This design was run with a modified .lib file in place of the original IHP SG13G2 PDK's. Gate delays, capacitances and power were changed (see the excerpt below), so these are not the results of the original IHP SG13G2. The PDK's .lef, .gds and wire RC files are unchanged.

<file path="config.mk">
export PLATFORM = ihp-sg13g2
export DESIGN_NAME = diff_monitor
export DESIGN_NICKNAME = d
export VERILOG_FILES = /design/src/rtl/diff_monitor.sv
export SDC_FILE = /design/constraint.sdc
export NUM_CORES = 1
export LEC_CHECK = 0
export ABC_AREA = 1
export BUFFER_PORTS_ARGS = -buffer_cell sg13g2_buf_2
export CORE_MARGIN = 20
export CORE_UTILIZATION = 59
export DETAILED_ROUTE_END_ITERATION = 8
export HOLD_SLACK_MARGIN = 0.05
export LIB_FILES = /design/modified/sg13g2_stdcell_typ_1p20V_25C.lib
export PLACE_DENSITY = 0.86
export RECOVER_POWER = 25
export SLEW_MARGIN = 20
export SYNTH_ARGS = -nofsm -noshare
export SYNTH_HDL_FRONTEND = slang
export SYNTH_SLANG_ARGS = --single-unit
</file>
<file path="constraint.sdc">
create_clock -name clk -period 1.7 [get_ports clk]
set_input_delay 0.085 -clock clk [delete_from_list [all_inputs] [get_ports clk]]
set_output_delay 0.085 -clock clk [all_outputs]
set_load 0.05 [all_outputs]
</file>
<file path="src/rtl/diff_monitor.sv">
// Statistics and alarm monitor for the 1-bit "operands differ" flag.
// Counts samples, mismatches and the current mismatch run; raises a sticky alarm at RUN_LIMIT.
module diff_monitor #(
  parameter int CNT_W     = 8,
  parameter int RUN_LIMIT = 3
) (
  input  logic             clk,
  input  logic             reset,
  input  logic             in_valid,
  input  logic             diff,
  input  logic             clear,
  output logic [CNT_W-1:0] sample_count,
  output logic [CNT_W-1:0] mismatch_count,
  output logic [CNT_W-1:0] run_len,
  output logic [1:0]       state,
  output logic             alarm,
  output logic             out_valid
);

  typedef enum logic [1:0] {
    IDLE  = 2'b00,
    MATCH = 2'b01,
    MISM  = 2'b10,
    ALARM = 2'b11
  } state_t;

  localparam logic [CNT_W-1:0] CNT_MAX  = {CNT_W{1'b1}};
  localparam logic [CNT_W-1:0] CNT_ZERO = {CNT_W{1'b0}};
  localparam logic [CNT_W:0]   LIMIT_W  = (CNT_W+1)'(RUN_LIMIT);

  // Saturating increment: the carry out of the widened sum marks overflow.
  function automatic logic [CNT_W-1:0] sat_inc(input logic [CNT_W-1:0] v);
    logic [CNT_W:0] sum;
    sum = {1'b0, v} + {{CNT_W{1'b0}}, 1'b1};
    if (sum[CNT_W]) begin
      return CNT_MAX;
    end else begin
      return sum[CNT_W-1:0];
    end
  endfunction

  state_t           state_r, state_nxt_s;
  logic [CNT_W-1:0] sample_r, sample_nxt_s;
  logic [CNT_W-1:0] mismatch_r, mismatch_nxt_s;
  logic [CNT_W-1:0] run_r, run_nxt_s;
  logic             alarm_r, out_valid_r, out_valid_nxt_s;
  logic [CNT_W:0]   run_wide_s;

  // Pre-saturation run length, so a saturated counter still trips the alarm.
  always_comb begin
    run_wide_s = {1'b0, run_r} + {{CNT_W{1'b0}}, 1'b1};
  end

  // Next-state and next-counter logic; clear wins over an in-flight sample.
  always_comb begin
    state_nxt_s     = state_r;
    sample_nxt_s    = sample_r;
    mismatch_nxt_s  = mismatch_r;
    run_nxt_s       = run_r;
    out_valid_nxt_s = 1'b0;
    if (clear) begin
      state_nxt_s    = IDLE;
      sample_nxt_s   = CNT_ZERO;
      mismatch_nxt_s = CNT_ZERO;
      run_nxt_s      = CNT_ZERO;
    end else if (in_valid) begin
      out_valid_nxt_s = 1'b1;
      sample_nxt_s    = sat_inc(sample_r);
      if (diff) begin
        mismatch_nxt_s = sat_inc(mismatch_r);
        run_nxt_s      = sat_inc(run_r);
      end else begin
        run_nxt_s = CNT_ZERO;
      end
      case (state_r)
        ALARM: state_nxt_s = ALARM;
        IDLE, MATCH, MISM: begin
          if (!diff) begin
            state_nxt_s = MATCH;
          end else if (run_wide_s >= LIMIT_W) begin
            state_nxt_s = ALARM;
          end else begin
            state_nxt_s = MISM;
          end
        end
        default: state_nxt_s = IDLE;
      endcase
    end else begin
      out_valid_nxt_s = 1'b0;
    end
  end

  // State, counter and output registers.
  always_ff @(posedge clk or posedge reset) begin
    if (reset) begin
      state_r     <= IDLE;
      sample_r    <= CNT_ZERO;
      mismatch_r  <= CNT_ZERO;
      run_r       <= CNT_ZERO;
      alarm_r     <= 1'b0;
      out_valid_r <= 1'b0;
    end else begin
      state_r     <= state_nxt_s;
      sample_r    <= sample_nxt_s;
      mismatch_r  <= mismatch_nxt_s;
      run_r       <= run_nxt_s;
      alarm_r     <= (state_nxt_s == ALARM);
      out_valid_r <= out_valid_nxt_s;
    end
  end

  assign sample_count   = sample_r;
  assign mismatch_count = mismatch_r;
  assign run_len        = run_r;
  assign state          = state_r;
  assign alarm          = alarm_r;
  assign out_valid      = out_valid_r;

endmodule
</file>
<file path="ihp-sg13g2_excerpts/config.mk">
# Excerpt of ihp-sg13g2/config.mk
# The design's config.mk overrides what is set with ?=.
export DONT_USE_CELLS += \
sg13g2_lgcp_1 \
sg13g2_sighold \
sg13g2_slgcp_1 \
sg13g2_dfrbp_2
export IO_PLACER_V ?= Metal2
export IO_PLACER_H ?= Metal3
export CORE_MARGIN ?= 17.5
export PLACE_DENSITY ?= 0.65
export MIN_ROUTING_LAYER    ?= Metal2
export MAX_ROUTING_LAYER    ?= Metal5
</file>
<file path="ihp-sg13g2_excerpts/tech.lef">
# Excerpt of ihp-sg13g2/lef/sg13g2_tech.lef
LAYER Metal2
  TYPE ROUTING ;
  DIRECTION VERTICAL ;
  PITCH 0.48 ;
  WIDTH 0.20 ;
END Metal2
LAYER Metal3
  TYPE ROUTING ;
  DIRECTION HORIZONTAL ;
  PITCH 0.42 ;
  WIDTH 0.20 ;
END Metal3
LAYER Metal4
  TYPE ROUTING ;
  DIRECTION VERTICAL ;
  PITCH 0.48 ;
  WIDTH 0.20 ;
END Metal4
LAYER Metal5
  TYPE ROUTING ;
  DIRECTION HORIZONTAL ;
  PITCH 0.42 ;
  WIDTH 0.20 ;
END Metal5
# Excerpt of ihp-sg13g2/lef/sg13g2_stdcell.lef
SITE CoreSite
  CLASS CORE ;
  SIZE 0.48 BY 3.78 ;
END CoreSite
</file>
<file path="ihp-sg13g2_excerpts/setRC.tcl">
# Excerpt of ihp-sg13g2/setRC.tcl
# kohm/um and pF/um, for estimates until the routed wires are extracted.
set_layer_rc -layer Metal2 -resistance 2.53519E-03 -capacitance 1.69121E-04
set_layer_rc -layer Metal3 -resistance 1.54329E-03 -capacitance 1.82832E-04
set_layer_rc -layer Metal4 -resistance 6.31424E-04 -capacitance 1.66454E-04
set_layer_rc -layer Metal5 -resistance 6.84051E-04 -capacitance 8.57431E-05
set_wire_rc -signal -resistance 2.07259E-03 -capacitance 1.73072E-04
set_wire_rc -clock -resistance 2.48603E-03 -capacitance 1.44812E-04
</file>
<file path="ihp-sg13g2_excerpts/modified/cells.lib">
/* Modified .lib (not the original IHP SG13G2 values) */
/* Excerpt of the modified library that the flow read. It holds, for a selection of cell families,
   the type with the most total area after synthesis (run 1). Some cells of the worst setup path
   after layout (run 1) are included. Some of that path's arcs have their delay table, with only the
   index points near the path's slews and loads. The other tables are samples, cut to their first
   index points. Everything else is left out. */
/* /design/modified/sg13g2_stdcell_typ_1p20V_25C.lib (modified) */
library (sg13g2_stdcell_typ_1p20V_25C) {
  delay_model : table_lookup;
  capacitive_load_unit (1,pf);
  leakage_power_unit : "1pW";
  time_unit : "1ns";
  voltage_unit : "1V";
  nom_voltage : 1.2;
  power_lut_template (POWER_7x7ds1) {
    variable_1 : input_transition_time;
    variable_2 : total_output_net_capacitance;
  }
  lu_table_template (TIMING_DELAY_7x7ds1) {
    variable_1 : input_net_transition;
    variable_2 : total_output_net_capacitance;
  }
  power_lut_template (passive_POWER_7x1ds1) {
    variable_1 : input_transition_time;
  }
  cell (sg13g2_a21oi_1) {
    area : 9.072;
    cell_leakage_power : 123.635;
    pin (Y) {
      direction : "output";
      function : "!((A1*A2)+B1)";
      timing () {
        related_pin : "A2";
        timing_sense : negative_unate;
        timing_type : combinational;
        cell_rise (TIMING_DELAY_7x7ds1) {
          index_1 ("0.0186, 0.0966");
          index_2 ("0.001, 0.0234, 0.039");
          values ( \
            "0.0335168, 0.113735, 0.168847", \
            "0.0507059, 0.133979, 0.189176" \
          );
        }
      }
    }
    pin (A1) {
      direction : "input";
      capacitance : 0.00319476;
    }
    pin (A2) {
      direction : "input";
      capacitance : 0.00323246;
    }
    pin (B1) {
      direction : "input";
      capacitance : 0.00305099;
    }
  }
  cell (sg13g2_and2_1) {
    area : 9.072;
    cell_leakage_power : 123.849;
    pin (X) {
      direction : "output";
      function : "(A*B)";
      timing () {
        related_pin : "A";
        timing_sense : positive_unate;
        timing_type : combinational;
        cell_rise (TIMING_DELAY_7x7ds1) {
          index_1 ("0.0186, 0.0966");
          index_2 ("0.001, 0.0234, 0.039");
          values ( \
            "0.0424304, 0.0864525, 0.114422", \
            "0.0630318, 0.107677, 0.135598" \
          );
        }
      }
    }
    pin (A) {
      direction : "input";
      capacitance : 0.00312735;
    }
    pin (B) {
      direction : "input";
      capacitance : 0.00311943;
    }
  }
  cell (sg13g2_buf_1) {
    area : 7.2576;
    cell_leakage_power : 142.309;
    pin (X) {
      direction : "output";
      function : "A";
      timing () {
        related_pin : "A";
        timing_sense : positive_unate;
        timing_type : combinational;
        cell_rise (TIMING_DELAY_7x7ds1) {
          index_1 ("0.0186, 0.0966");
          index_2 ("0.001, 0.0234, 0.039");
          values ( \
            "0.0332996, 0.0772611, 0.106457", \
            "0.0555928, 0.0999828, 0.129226" \
          );
        }
      }
    }
    pin (A) {
      direction : "input";
      capacitance : 0.0026029;
    }
  }
  cell (sg13g2_dfrbpq_1) {
    area : 48.9888;
    cell_leakage_power : 806.615;
    pin (Q) {
      direction : "output";
      function : "IQ";
      timing () {
        related_pin : "CLK";
        timing_sense : non_unate;
        timing_type : rising_edge;
        cell_rise (TIMING_DELAY_7x7ds1) {
          index_1 ("0.0186, 0.0966");
          index_2 ("0.001, 0.0234");
          values ( \
            "0.14537, 0.206047", \
            "0.180311, 0.241523" \
          );
        }
      }
    }
    pin (CLK) {
      direction : "input";
      capacitance : 0.00232653;
      internal_power () {
        rise_power (passive_POWER_7x1ds1) {
          index_1 ("0.0186, 0.0966, 0.174");
          values ( \
            "0.0082851, 0.00799537, 0.00801517" \
          );
        }
      }
    }
    pin (D) {
      direction : "input";
      capacitance : 0.00119248;
    }
    pin (RESET_B) {
      direction : "input";
      capacitance : 0.00427279;
    }
    ff (IQ,IQN) {
      clear : "RESET_B'";
      clocked_on : "CLK";
      next_state : "D";
    }
  }
  cell (sg13g2_inv_1) {
    area : 5.4432;
    cell_leakage_power : 85.6844;
    pin (Y) {
      direction : "output";
      function : "!(A)";
      timing () {
        related_pin : "A";
        timing_sense : negative_unate;
        timing_type : combinational;
        cell_rise (TIMING_DELAY_7x7ds1) {
          index_1 ("0.0966, 0.174, 0.3294");
          index_2 ("0.001, 0.0234");
          values ( \
            "0.0278834, 0.0891653", \
            "0.0346215, 0.112721", \
            "0.043015, 0.149161" \
          );
        }
      }
      internal_power () {
        related_pin : "A";
        rise_power (POWER_7x7ds1) {
          index_1 ("0.0186, 0.0966, 0.174");
          index_2 ("0.001, 0.0234, 0.039");
          values ( \
            "0.00167021, 0.00214778, 0.00214122", \
            "0.00166971, 0.00188194, 0.00196626", \
            "0.00187154, 0.00182067, 0.00187161" \
          );
        }
      }
    }
    pin (A) {
      direction : "input";
      capacitance : 0.00335492;
    }
  }
  cell (sg13g2_nand2_1) {
    area : 7.2576;
    cell_leakage_power : 67.4338;
    pin (Y) {
      direction : "output";
      function : "!(A*B)";
      timing () {
        related_pin : "A";
        timing_sense : negative_unate;
        timing_type : combinational;
        cell_fall (TIMING_DELAY_7x7ds1) {
          index_1 ("0.0186, 0.0966");
          index_2 ("0.001, 0.0234");
          values ( \
            "0.0244209, 0.100555", \
            "0.0428743, 0.134135" \
          );
        }
      }
      internal_power () {
        related_pin : "B";
        rise_power (POWER_7x7ds1) {
          index_1 ("0.0186, 0.0966, 0.174");
          index_2 ("0.001, 0.0234, 0.039");
          values ( \
            "0.0015537, 0.00167122, 0.00165156", \
            "0.00143219, 0.00156279, 0.00156693", \
            "0.00152486, 0.00151367, 0.00154323" \
          );
        }
      }
    }
    pin (A) {
      direction : "input";
      capacitance : 0.00242418;
    }
    pin (B) {
      direction : "input";
      capacitance : 0.00250162;
    }
  }
  cell (sg13g2_nor2_1) {
    area : 7.2576;
    cell_leakage_power : 105.313;
    pin (Y) {
      direction : "output";
      function : "!(A+B)";
    }
    pin (A) {
      direction : "input";
      capacitance : 0.00374004;
    }
    pin (B) {
      direction : "input";
      capacitance : 0.00359044;
    }
  }
  cell (sg13g2_nor2_2) {
    area : 10.8864;
    pin (Y) {
      direction : "output";
      function : "!(A+B)";
      timing () {
        related_pin : "B";
        timing_sense : negative_unate;
        timing_type : combinational;
        cell_rise (TIMING_DELAY_7x7ds1) {
          index_1 ("0.0186, 0.0966, 0.174");
          index_2 ("0.001, 0.0234, 0.039");
          values ( \
            "0.0251593, 0.0804469, 0.11743", \
            "0.0417838, 0.107926, 0.145739", \
            "0.0503383, 0.130907, 0.172064" \
          );
        }
      }
    }
    pin (A) {
      direction : "input";
      capacitance : 0.00713808;
    }
    pin (B) {
      direction : "input";
      capacitance : 0.00689331;
    }
  }
  cell (sg13g2_o21ai_1) {
    area : 9.072;
    cell_leakage_power : 134.238;
    pin (Y) {
      direction : "output";
      function : "!((A1+A2)*B1)";
      timing () {
        related_pin : "A1";
        timing_sense : negative_unate;
        timing_type : combinational;
        cell_rise (TIMING_DELAY_7x7ds1) {
          index_1 ("0.0186, 0.0966, 0.174");
          index_2 ("0.001, 0.0234, 0.039");
          values ( \
            "0.0380997, 0.127467, 0.188661", \
            "0.0543485, 0.145938, 0.207293", \
            "0.0649139, 0.161746, 0.223325" \
          );
        }
      }
    }
    pin (A1) {
      direction : "input";
      capacitance : 0.00424815;
    }
    pin (A2) {
      direction : "input";
      capacitance : 0.00420916;
    }
    pin (B1) {
      direction : "input";
      capacitance : 0.00404413;
    }
  }
  cell (sg13g2_or2_1) {
    area : 9.072;
    cell_leakage_power : 140.172;
    pin (X) {
      direction : "output";
      function : "(A+B)";
      timing () {
        related_pin : "B";
        timing_sense : positive_unate;
        timing_type : combinational;
        cell_rise (TIMING_DELAY_7x7ds1) {
          index_1 ("0.0186, 0.0966");
          index_2 ("0.001, 0.0234");
          values ( \
            "0.0276611, 0.0624425", \
            "0.0457732, 0.0809241" \
          );
        }
      }
    }
    pin (A) {
      direction : "input";
      capacitance : 0.00202437;
    }
    pin (B) {
      direction : "input";
      capacitance : 0.00188364;
    }
  }
  cell (sg13g2_xnor2_1) {
    area : 14.5152;
    cell_leakage_power : 235.668;
    pin (Y) {
      direction : "output";
      function : "!(A^B)";
      timing () {
        related_pin : "A";
        timing_sense : non_unate;
        timing_type : combinational;
        cell_rise (TIMING_DELAY_7x7ds1) {
          index_1 ("0.0186, 0.0966, 0.174");
          index_2 ("0.001, 0.0234");
          values ( \
            "0.0446048, 0.15286", \
            "0.067189, 0.179238", \
            "0.0812187, 0.202021" \
          );
        }
      }
    }
    pin (A) {
      direction : "input";
      capacitance : 0.00618397;
    }
    pin (B) {
      direction : "input";
      capacitance : 0.00559714;
    }
  }
}
</file>
Results with the modified .lib:
# Word-level counts from Yosys, hierarchy flattened
# Index checks and enable logic that the tools add are counted.
# Widths: inputs -> output; s select.
[totals] ff_bits=28 in_bits=5 out_inout_bits=28 elab_cells=37
[op_classes] addsub=3 n_lt_le_gt_ge=1 eq_ne=4 muxes=18 n_reduce_logical=5
[op_table] operator="$mux 8" count=11
[op_table] operator="$add 8x1->9 const B" count=3
[op_table] operator="$ge 9x2->1 const B" count=1
[op_table] operator="$eq 2x2->1 const B" count=3
[op_table] operator="$mux 2" count=3
[op_table] operator="$pmux 2 s2" count=1
[op_table] operator="$reduce_bool 2->1" count=2
[op_table] operator="$mux 1" count=3
[op_table] operator="$reduce_or 3->1" count=1
[op_table] operator="$eq 2x1->1 const B" count=1
[op_table] operator="$logic_not 2->1" count=1
[op_table] operator="$reduce_and 2->1" count=1

# Logic depth before layout (Yosys ltp)
# Gate-level depths: netlist (run 1).
[depth] ltp_word=8 depth_mapped=8 mapped_depth_nobuf=8

# Worst setup path before layout (run 1)
# Ideal clock, no wire load.
[synth_timing] path_kind="reg2reg" from="register run_r[1] (netlist: run_len[1])" to="register run_r[6] (netlist: run_len[6])" setup_ns=0.105 t_arrival_ns=0.898 required_time_ns=1.595 path_slack_ns=0.697 stages_incl_launch_ff=9 n_path_buf=0 period_less_slack_ns=1.003 path_cell_list="dfrbpq_1 nand3_1 inv_1 nand3_1 nor2_2 nand2_2 a21oi_2 nand2_1 inv_1"
[synth_via] elab_chain_cells=5
[synth_rtl] item="from (decl)" line="45" text="logic [CNT_W-1:0] run_r, run_nxt_s;"
[synth_rtl] item="from (signal assigned)" line="106" text="run_r <= run_nxt_s;"
[synth_rtl] item="$add 8x1->9" line="34" text="sum = {1'b0, v} + {{CNT_W{1'b0}}, 1'b1};"
[synth_rtl] item="$mux 8" line="35" text="if (sum[CNT_W]) begin"
[synth_rtl] item="$mux 8" line="69" text="if (diff) begin"
[synth_rtl] item="$mux 8" line="66" text="end else if (in_valid) begin"
[synth_rtl] item="$mux 8" line="61" text="if (clear) begin"
# No other way between the ends. The select of a mux whose other input is x is not followed.
# A chain may end at the register's enable or synchronous reset.

# Final worst setup path (run 1)
[layout_timing] from="register run_r[1] (netlist: run_len[1])" to="register run_r[5] (netlist: run_len[5])"
# The elaborated chain is that of the path after synthesis.

# Use of the excerpt's cells after synthesis (run 1)
[synth_cell_usage] cell_type="dfrbpq_1" count=28 area_um2=1371.7
[synth_cell_usage] cell_type="nand2_1" count=28 area_um2=203.2
[synth_cell_usage] cell_type="inv_1" count=34 area_um2=185.1
[synth_cell_usage] cell_type="a21oi_1" count=19 area_um2=172.4
[synth_cell_usage] cell_type="o21ai_1" count=15 area_um2=136.1
[synth_cell_usage] cell_type="or2_1" count=14 area_um2=127.0
[synth_cell_usage] cell_type="xnor2_1" count=8 area_um2=116.1
[synth_cell_usage] cell_type="nor2_1" count=12 area_um2=87.1
[synth_cell_usage] cell_type="buf_1" count=5 area_um2=36.3
[synth_cell_usage] cell_type="and2_1" count=3 area_um2=27.2
[synth_cell_usage] cell_type="nor2_2" count=1 area_um2=10.9
[synth_cell_usage] cell_type="other types (9)" count=22 area_um2=243.0
[synth_cell_usage] cell_type="all cells" count=189 area_um2=2716.0

# Cell delays on the worst setup path of the routed design (run 1)
# Loads are pin plus wire capacitance. Wire resistance can move a delay away from a plain table lookup.
[layout_path_start] path_kind="reg2reg" launch_clk_at_ns=0.1281
[layout_path_arcs] cell_type="dfrbpq_1" arc="CLK -> Q" edges="rise -> rise" wire_delay_in_ns=0.0000 input_transition_ns=0.0447 load_pF=0.0190 cell_delay_ns=0.2059 t_out_ns=0.3340
[layout_path_arcs] cell_type="nand3_1" arc="B -> Y" edges="rise -> fall" wire_delay_in_ns=0.0002 input_transition_ns=0.0789 load_pF=0.0237 cell_delay_ns=0.1754 t_out_ns=0.5096
[layout_path_arcs] cell_type="inv_1" arc="A -> Y" edges="fall -> rise" wire_delay_in_ns=0.0003 input_transition_ns=0.1718 load_pF=0.0054 cell_delay_ns=0.0495 t_out_ns=0.5594
[layout_path_arcs] cell_type="nand3_1" arc="A -> Y" edges="rise -> fall" wire_delay_in_ns=0.0000 input_transition_ns=0.0387 load_pF=0.0211 cell_delay_ns=0.1419 t_out_ns=0.7014
[layout_path_arcs] cell_type="nor2_2" arc="B -> Y" edges="fall -> rise" wire_delay_in_ns=0.0003 input_transition_ns=0.1584 load_pF=0.0160 cell_delay_ns=0.1007 t_out_ns=0.8023
[layout_path_arcs] cell_type="buf_1" arc="A -> X" edges="rise -> rise" wire_delay_in_ns=0.0001 input_transition_ns=0.0839 load_pF=0.0244 cell_delay_ns=0.0980 t_out_ns=0.9004
[layout_path_arcs] cell_type="nand2_1" arc="A -> Y" edges="rise -> fall" wire_delay_in_ns=0.0002 input_transition_ns=0.0710 load_pF=0.0043 cell_delay_ns=0.0496 t_out_ns=0.9502
[layout_path_arcs] cell_type="a21oi_1" arc="A2 -> Y" edges="fall -> rise" wire_delay_in_ns=0.0000 input_transition_ns=0.0454 load_pF=0.0028 cell_delay_ns=0.0460 t_out_ns=0.9962
[layout_path_arcs] cell_type="or2_1" arc="B -> X" edges="rise -> rise" wire_delay_in_ns=0.0000 input_transition_ns=0.0353 load_pF=0.0027 cell_delay_ns=0.0342 t_out_ns=1.0305
[layout_capture] t_arrival_ns=1.0305 required_time_ns=1.7290 path_slack_ns=0.6985

Results with the modified .lib:
==> flow_summary.json, run 1 <==
{
  "grt_pass1_vias": 1311,
  "holdCritPathClass": "input port to flop",
  "worst-endpoint-arrival_ps": 1030,
  "timing.critical_path.cells": "nand3_1 -> inv_1 -> nand3_1 -> nor2_2 -> buf_1 -> nand2_1 -> a21oi_1 -> or2_1",
  "rsz0062_at_grt": "no",
  "post-place-cells": 223,
  "drt-wirelength-per-cell_um": 21.0,
  "critical_path.reg2reg.startpoint": "run_len[1]",
  "power.static_leakage_nw": 108,
  "timing.final.max_slew_violations": 0,
  "dpl.hpwl_um": 3830,
  "metal2Wirelength_um": 2680,
  "synth_mux_area_frac": 0,
  "synth_comb_area_leader": "simple AND/OR/NAND/NOR gates",
  "hold_path_startpoint": "clear",
  "multiInputGateArea_sq_um": 1120,
  "route.metal3.wl_um": 1980,
  "regToRegSetupSlack_ps": 700,
  "antenna_violations_before_repair": 0,
  "post_dp_area_sq_um": 3020,
  "grtUsageTotal": 0.0611,
  "drtIter0Drc": 99,
  "grt_first_pass_wirelength_um": 7860,
  "num_tap_cells": 0,
  "slowest_stage": "dfrbpq_1",
  "globalplace.congestion": 0.478,
  "fmaxAchievable_ghz": 0.999,
  "ant_nets": 0,
  "metal4RoutedLength_um": 125,
  "layout.filler_cells": 201,
  "clock-sinks": 28,
  "die_width_um": 108,
  "placement.io_buffers": 32,
  "final_cells": 228,
  "ys_ff_latch": 28,
  "hold-path-cell-count": 2,
  "worstPathRequired_ps": 1730,
  "maximum_number_of_pins_on_one_net_before_global_route_repair": 9,
  "worst_r2r_endpoint": "run_len[5]",
  "clkLatencyLatePin_ps": 130,
  "syn-num-nets": 194,
  "cts_tree": "done",
  "power_density_nw_per_um2": 298,
  "clk_transition_reported_paths_ps": 50,
  "critical-path-top-delay-family": "simple AND/OR/NAND/NOR gates",
  "cp_num_buf_inv": 2,
  "hold-path-endpoint": "mismatch_count[7]",
  "cts_inserted_buffers": 5,
  "placeable_core_area_sq_um": 4350,
  "holdBufCountCts": 0,
  "dieArea_sq_um": 11600,
  "total_drc_errors_in_the_routed_layout": 0,
  "timing.critical_path.depth": 8,
  "post_route_cells_drive_above_1_share": 0.175,
  "timing.final.setup_violations": 0,
  "area_fraction_in_compound_gates_after_synthesis": 0.135,
  "timing.critical_path.mode_cell": "nand3_1",
  "finalWorstPathRequiredPeriod_ps": 1000,
  "initial_utilization": 0.625,
  "gr-total-overflow": 0,
  "synthCells": 189,
  "post_synth_xor_area_fraction": 0.0428,
  "crit_type": "flop to flop",
  "syn_avg_cell_area_sq_um": 14.4,
  "run_status": "finished, final reports clean",
  "htree_levels": 2,
  "synth.distinct_cells": 20,
  "seq_area_sq_um": 1370,
  "slew_headroom": 0.923,
  "postCtsSetupBuffers": 0,
  "maximum_resistive_drop_on_vdd_uv": 1980,
  "overall_via_count_from_detail_route": 1302,
  "critical_path.max_fanout": 6,
  "hold-worst-slack_ps": 74.1,
  "finalNetCount": 235,
  "final_design_utilization": 0.705,
  "final_critical_path_setup_slack_ps": 699,
  "yosys_warnings": 1,
  "yosysSeqAreaShare": 0.505,
  "hold_viol_final": 0,
  "syn_area_sq_um": 2720,
  "antennaDiodeCount": 0,
  "clock_tree_buffer_depth": 2,
  "boundaryPins": 33,
  "report.power.total_mw": 0.914,
  "worst_clock_skew_ps": 5.06,
  "pins_over_their_fanout_limit": 0,
  "stdcell_area_sq_um": 3060,
  "ctsResizeCount": 0,
  "cts_root_buf": "buf_2",
  "drv.max_cap_violation_count": 0,
  "synth_simple_gate_area_frac": 0.233,
  "die_h_um": 108,
  "drt_pre_antenna_iters": 4,
  "critPathCaptureType": "flop",
  "startpoint_type": "flop",
  "wirelength_um": 4790,
  "worst-slew-pin-transition_ps": 193,
  "area.growth.synth_to_final_pct": 12.8,
  "viasPerCell": 5.71,
  "r2r_cells": 8,
  "fin_setup_tns_ps": 0,
  "max_stage_delay_ps": 210,
  "detailedPlace.worstSlack_ps": 727,
  "layout_worst_path_cycle_share": 0.589,
  "floorplan.rows": 17
}
[worst max path at each step]
stage | to | startpoint | slack [ps]
floorplan | run_len[6] | run_len[1] | 700
global placement | run_len[5] | run_len[1] | 810
detailed placement | run_len[5] | run_len[0] | 730
CTS | run_len[5] | run_len[1] | 710
global route | run_len[5] | run_len[0] | 580
finish | run_len[5] | run_len[1] | 700
[placed cells by master (no fill, tap or decap), types with 4 or more instances in the layout]
| cell | n |
|---|---|
| a21oi_1 | 19 |
| a22oi_1 | 4 |
| buf_1 | 8 |
| buf_2 | 36 |
| dfrbpq_1 | 28 |
| inv_1 | 34 |
| nand2_1 | 28 |
| nand3_1 | 6 |
| nor2_1 | 12 |
| o21ai_1 | 15 |
| or2_1 | 14 |
| or4_1 | 4 |
| xnor2_1 | 8 |
[final cells by class]
| cell class | count | area share |
|---|---|---|
| Timing Repair Buffer | 39 | 0.111 |
| Multi-Input combinational cell | 121 | 0.364 |
| Sequential cell | 28 | 0.448 |
| Inverter | 35 | 0.0628 |
| Clock buffer | 5 | 0.0148 |
[metal layers]
layer / up-vias / track usage / part of all wire
Metal2: 579 / 0.168 / 0.56
Metal5: - / 0 / 0
Metal4: 0 / 0.00129 / 0.026
Metal1: 698 / - / -
Metal3: 25 / 0.0858 / 0.41
[kinds of logic after synthesis]
| kind of cell | Yosys count |
|---|---|
| AO/OA/AOI/OAI | 39 |
| flip-flops | 28 |
| AND/OR/NAND/NOR | 74 |
| XOR/XNOR | 8 |
| buffers and inverters | 40 |
[state kept, by name (all words and copies together) (netlist names)]
register / flops
alarm: 1
mismatch_count: 8
out_valid: 1
run_len: 8
sample_count: 8
state: 2
[synth_stat cells (all sizes together)]
cell,instances,area [sq um]
xnor2,8,116
nand3,6,54.4
nand2,29,214
a22oi,4,43.4
nand3b,1,12.7
inv,35,192
or2,14,127
or4,4,58.1
o21ai,15,136
dfrbpq,28,1370
nand2b,1,9.07
nand4,3,32.7
buf,5,36.3
nor2,13,98.0
and2,3,27.2
a21oi,20,187
[power breakdown]
part / internal, mW / switching [mW]
sequential: 0.678 / 0.00896
clock: 0.0398 / 0.117
combinational: 0.0154 / 0.0549
Power figures use the tool's default switching activity.
==> run 2, diff against run 1 <==
- ABC_AREA: 1 -> 0
- CORE_UTILIZATION: 59 -> 54
- PLACE_DENSITY: 0.86 -> 0.8
- clock period: 1.7 -> 0.95 ns (I/O delays scaled with it)
Results with the modified .lib:
==> run 2 against run 1 <==
Compared with the run above:
- largest power group unchanged
- highest routed layer unchanged
- clock skew increased by 5.2 ps
- combinational power increased by 88%
- critical path depth decreased by 2
- register-to-register slack got worse by 560 ps
- clock power increased by 83%
- synthesized area decreased by 4.8%
- sequential cell count unchanged
- utilization decreased by 3.3 points
- global-route usage decreased by 0.49 points
- clock-buffer cell count unchanged
- setup slack got worse by 560 ps
==> flow_summary.json, run 2 <==
{
  "run_status": "finished, final reports clean",
  "maximum_resistive_drop_on_vdd_uv": 7740,
  "critical_path.max_fanout": 8,
  "post-synth-top-count-cell": "dfrbpq_1",
  "power_density_nw_per_um2": 555,
  "cts_tree": "done",
  "r2r_cells": 4,
  "timing.final.max_slew_violations": 0,
  "cts_root_buf": "buf_2",
  "htree_levels": 2,
  "max_stage_delay_ps": 240,
  "wirelength_um": 4870,
  "syn_area_sq_um": 2590,
  "drt_pre_antenna_iters": 4,
  "rsz0062_at_grt": "no",
  "power.static_leakage_nw": 115,
  "layout_common_cells": "37 x buf_2, 28 x dfrbpq_1, 21 x a21oi_1",
  "critical_path.reg2reg.startpoint": "run_len[1]",
  "grtUsageTotal": 0.0562,
  "fmaxAchievable_ghz": 1.23,
  "slew_headroom": 0.935,
  "synthCells": 155,
  "ys_ff_latch": 28,
  "crit_type": "input port to flop",
  "gr-total-overflow": 0,
  "initial_utilization": 0.586,
  "clk_transition_reported_paths_ps": 50,
  "grt_pass1_vias": 1204,
  "worst_clock_skew_ps": 10.3,
  "die_h_um": 109,
  "globalplace.congestion": 0.525,
  "cts_inserted_buffers": 5,
  "synth_top_area_share": 0.531,
  "boundaryPins": 33,
  "grt_first_pass_wirelength_um": 7650,
  "synth_ff_type": "dfrbpq_1",
  "maximum_number_of_pins_on_one_net_before_global_route_repair": 9,
  "netlist.top_cell.by_area": "dfrbpq_1",
  "drtIter0Drc": 138,
  "hold_viol_final": 0,
  "holdCritPathClass": "input port to flop",
  "synth.top_cells.by_count": "28 x dfrbpq_1, 21 x a21oi_1, 12 x inv_1, 11 x and4_1, 11 x nor2_1",
  "synth_top_cells_by_area": "dfrbpq_1 53%, a21oi_1 7.4%, and4_1 6.2%",
  "timing.critical_path.cells": "dlygate4sd3_1 -> buf_1 -> buf_1 -> nor2_1 -> nor2_1 -> nor3_1",
  "worst-endpoint-arrival_ps": 830,
  "dieArea_sq_um": 11900,
  "hold_path_startpoint": "diff",
  "drt-wirelength-per-cell_um": 24.5,
  "worstPathRequired_ps": 970,
  "fin_setup_tns_ps": 0,
  "clock-sinks": 28,
  "startpoint_type": "input port",
  "syn-num-nets": 160,
  "worst_r2r_endpoint": "run_len[6]",
  "viasPerCell": 6.57,
  "timing.final.setup_violations": 0,
  "yosys_warnings": 1,
  "yosysSeqAreaShare": 0.531,
  "finalNetCount": 206,
  "hold-path-endpoint": "mismatch_count[0]",
  "overall_via_count_from_detail_route": 1307,
  "placement.io_buffers": 32,
  "ctsResizeCount": 0,
  "synth.distinct_cells": 28,
  "floorplan.rows": 17,
  "clock_tree_buffer_depth": 2,
  "placeable_core_area_sq_um": 4410,
  "report.power.total_mw": 1.64,
  "dpl.hpwl_um": 3710,
  "slowest_stage": "dlygate4sd3_1",
  "critPathCaptureType": "flop",
  "total_drc_errors_in_the_routed_layout": 0,
  "most_common_library_cell_in_the_layout_ignoring_fill_and_taps": "buf_2",
  "num_tap_cells": 0,
  "layout.filler_cells": 216,
  "antenna_violations_before_repair": 0,
  "area.growth.synth_to_final_pct": 14.6,
  "layout_worst_path_cycle_share": 0.856,
  "worst-slew-pin-transition_ps": 163,
  "postCtsSetupBuffers": 0,
  "die_width_um": 109,
  "drv.max_cap_violation_count": 0,
  "antennaDiodeCount": 0,
  "syn_avg_cell_area_sq_um": 16.7,
  "finalWorstPathRequiredPeriod_ps": 813,
  "clkLatencyLatePin_ps": 140,
  "post_route_cells_drive_above_1_share": 0.201,
  "hold-path-cell-count": 3,
  "ant_nets": 0,
  "pins_over_their_fanout_limit": 0,
  "regToRegSetupSlack_ps": 140
}
[run 2: changes by cell type after synthesis, moves of 4 or more]
| cell | change |
|---|---|
| buf_1 | -4 |
| nor2b_1 | +7 |
| or4_1 | -4 |
| and4_1 | +11 |
| nand3_1 | +4 |
| nor3_1 | +8 |
| xnor2_1 | -8 |
| o21ai_1 | -7 |
| inv_1 | -22 |
| nand2_1 | -21 |
| or2_1 | -13 |
[run 2: through the flow]
step | setup WS, ps | hold slack (ps) | std cells | util | area [sq um]
after floorplan | 65.3 | 125 | 155 | - | 2590
after global placement | 207 | 182 | 192 | 0.654 | 2890
after detailed placement | 170 | 185 | 192 | 0.654 | 2890
after CTS | 147 | 53.3 | 198 | 0.668 | 2950
after global routing | 85.5 | 64.6 | 199 | 0.672 | 2960
final | 137 | 75.1 | 199 | 0.672 | 2960
[run 2: area by class of cell]
| cell class | count | area, sq um | share of cell area |
|---|---|---|---|
| flip-flops and latches | 28 | 1370 | 0.463 |
| inverters | 12 | 65.3 | 0.0220 |
| clock buffers | 5 | 45.4 | 0.0153 |
| repair buffers | 44 | 396 | 0.133 |
| multi-input cells | 110 | 1090 | 0.366 |
[run 2: worst max path at each step]
| stage | cells after the start | start | to |
|---|---|---|---|
| global placement | 4 | run_len[1] | run_len[6] |
| CTS | 4 | run_len[1] | run_len[6] |
| finish | 6 | clear | run_len[4] |
| global route | 4 | run_len[1] | run_len[6] |
| floorplan | 5 | run_len[0] | run_len[6] |
| detailed placement | 4 | run_len[1] | run_len[6] |
[run 2: kinds of logic (layout without fill, tap and decap cells)]
| kind of cell | after synthesis | count (layout) | synth area share |
|---|---|---|---|
| AND/OR/NAND/NOR | 74 | 74 | 0.284 |
| AO/OA/AOI/OAI | 35 | 35 | 0.129 |
| flip-flops | 28 | 28 | 0.531 |
| buffers and inverters | 17 | 61 | 0.0498 |
| multiplexers | 1 | 1 | 0.00702 |
[run 2: report_power, final]
part / switching (mW) / internal (mW) / total, mW
sequential: 0.0128 / 1.21 / 1.22
combinational: 0.0995 / 0.0320 / 0.132
clock: 0.217 / 0.0714 / 0.288
total: 0.329 / 1.31 / 1.64
[run 2: what timing repair did]
item / CTS / global route
endpoints found under the hold margin: 2 / 1
hold buffers: 1 / 1
endpoints found under the setup margin: 0 / 0
[run 2: worst max-delay path: cells and delay by family]
kind | cells | cell delay (ps)
AND/OR/NAND/NOR | 3 | 350
buffers and inverters | 3 | 430
[run 2: metal layers]
metal | vias up | wire, um | global-route usage
Metal1 | 667 | - | -
Metal2 | 599 | 2700 | 0.152
Metal3 | 41 | 1980 | 0.0794
Metal4 | 0 | 198 | 0.00280
Metal5 | - | 0 | 0
==> run 3, diff against run 2 <==
- CORE_MARGIN: 20 -> 22
Results with the modified .lib:
==> run 3 against run 2 <==
Compared with the run above:
- first-iteration DRC count is 59% lower
- sequential power hardly changed
- final area is 0.80% lower
- final cell count is 1.0% lower
- clock-buffer cell count stayed put
- clock power is 6% lower
- clock skew is 3.7 ps lower
- via count is 0.84% lower
- register-to-register slack hardly changed
- setup slack better by 3.8 ps
- die area is 7.5% higher
- sequential share of layout area is 0.37 points higher
- critical endpoint is now run_len[6]
- largest cell class unchanged
- highest routed layer is now Metal5
==> flow_summary.json, run 3 (same netlist as run 2, synthesis figures left out) <==
{
  "run_status": "finished, final reports clean",
  "drt_pre_antenna_iters": 4,
  "cts_inserted_buffers": 5,
  "slew_headroom": 0.940,
  "placement.io_buffers": 32,
  "area.growth.synth_to_final_pct": 13.7,
  "fmaxAchievable_ghz": 1.24,
  "drv.max_cap_violation_count": 0,
  "clkLatencyLatePin_ps": 130,
  "worst_clock_skew_ps": 6.65,
  "final_critical_path_setup_slack_ps": 141,
  "wirelength_um": 4800,
  "layout_common_cells": "37 x buf_2, 28 x dfrbpq_1, 21 x a21oi_1",
  "seq_area_sq_um": 1370,
  "gr-total-overflow": 0,
  "critical_path.max_fanout": 8,
  "total_drc_errors_in_the_routed_layout": 0,
  "dpl.hpwl_um": 3790,
  "drtIter0Drc": 57,
  "layout_worst_path_cycle_share": 0.852,
  "layout.filler_cells": 248,
  "ant_nets": 0,
  "clock-sinks": 28,
  "post_route_cells_drive_above_1_share": 0.203,
  "floorplan.rows": 18,
  "multiInputGateArea_sq_um": 1090,
  "maximum_resistive_drop_on_vdd_uv": 3710,
  "maximum_number_of_pins_on_one_net_before_global_route_repair": 9,
  "placeable_core_area_sq_um": 4670,
  "worst-endpoint-arrival_ps": 830,
  "boundaryPins": 33,
  "globalplace.congestion": 0.520,
  "power_density_nw_per_um2": 553,
  "timing.final.setup_violations": 0,
  "worstPathRequired_ps": 970,
  "finalNetCount": 204,
  "power.static_leakage_nw": 130,
  "pins_over_their_fanout_limit": 0,
  "rsz0062_at_grt": "no",
  "timing.final.max_slew_violations": 0,
  "htree_levels": 2,
  "cp-startpoint": "run_len[1]",
  "hold_viol_final": 0,
  "detailedPlace.worstSlack_ps": 168,
  "ctsResizeCount": 0,
  "antennaDiodeCount": 0,
  "hold-worst-slack_ps": 80.5,
  "grt_first_pass_wirelength_um": 7740,
  "overall_via_count_from_detail_route": 1296,
  "crit_type": "flop to flop",
  "cts_tree": "done",
  "num_tap_cells": 0,
  "finalWorstPathRequiredPeriod_ps": 809,
  "final_cells": 197,
  "post-place-cells": 191,
  "critical_path.reg2reg.startpoint": "run_len[1]",
  "die_h_um": 113,
  "grtUsageTotal": 0.0550,
  "holdCritPathClass": "input port to flop",
  "viasPerCell": 6.58,
  "final_design_utilization": 0.629,
  "drt-wirelength-per-cell_um": 24.4,
  "hold_path_startpoint": "in_valid",
  "critPathCaptureType": "flop",
  "worst-slew-pin-transition_ps": 151,
  "metal2Wirelength_um": 2660,
  "metal4RoutedLength_um": 169,
  "fin_setup_tns_ps": 0,
  "cts_root_buf": "buf_2",
  "clock_tree_buffer_depth": 2,
  "clk_transition_reported_paths_ps": 50,
  "dieArea_sq_um": 12800,
  "grt_pass1_vias": 1248,
  "startpoint_type": "flop",
  "most_common_library_cell_in_the_layout_ignoring_fill_and_taps": "buf_2",
  "die_width_um": 113,
  "initial_utilization": 0.554,
  "route.metal3.wl_um": 1970,
  "antenna_violations_before_repair": 0
}
==> run 3: changes by cell type in the layout (fill, tap and decap cells not counted) <==
cell	delta
dlygate4sd3_1	-1
buf_1	-1
==> run 3: where the power goes <==
part           total, mW  internal [mW]  switching [mW]
sequential          1.23           1.21          0.0137
combinational      0.129         0.0301          0.0993
clock              0.271         0.0711           0.199
total               1.63           1.31           0.312
==> run 3: repair_timing <==
item | in CTS | in global routing
setup buffers | 0 | 0
endpoints found under the hold margin | 3 | 0
hold buffers | 1 | 0
==> run 3: final timing paths <==
check	slack, ps	cells past startpoint	end
max in group asynchronous	610	3	mismatch_count[6]
min in group asynchronous	170	2	mismatch_count[3]
worst max register to register	140	4	run_len[6]
worst max-delay path	140	4	run_len[6]
worst min register to register	280	2	mismatch_count[3]
worst min-delay path	80	3	sample_count[0]
==> run 3: worst max-delay path, cell delays in order (launching register included) <==
cell	delay, ps
dfrbpq_1	240
and4_1	180
and4_1	130
mux2_1	110
nor2_1	30
==> run 3: final cells by class <==
class | count | area share
Inverter | 12 | 0.0222
Multi-Input combinational cell | 110 | 0.369
Timing Repair Buffer | 42 | 0.127
Clock buffer | 5 | 0.0154
Sequential cell | 28 | 0.467
==> run 3: routing by layer <==
layer	share of wire	GRT usage	up-vias
Metal1	-	-	664
Metal4	0.035	0	2
Metal3	0.41	0.0784	41
Metal5	0.0010	0	-
Metal2	0.55	0.152	589
==> run 3: per-stage QoR <==
stage	total power [mW]	instance area [sq um]
2_1_floorplan	1.32	2590
3_3_place_gp	1.37	2880
3_5_place_dp	1.37	2880
4_1_cts	1.64	2940
5_1_grt	1.69	2940
6_report	1.63	2940
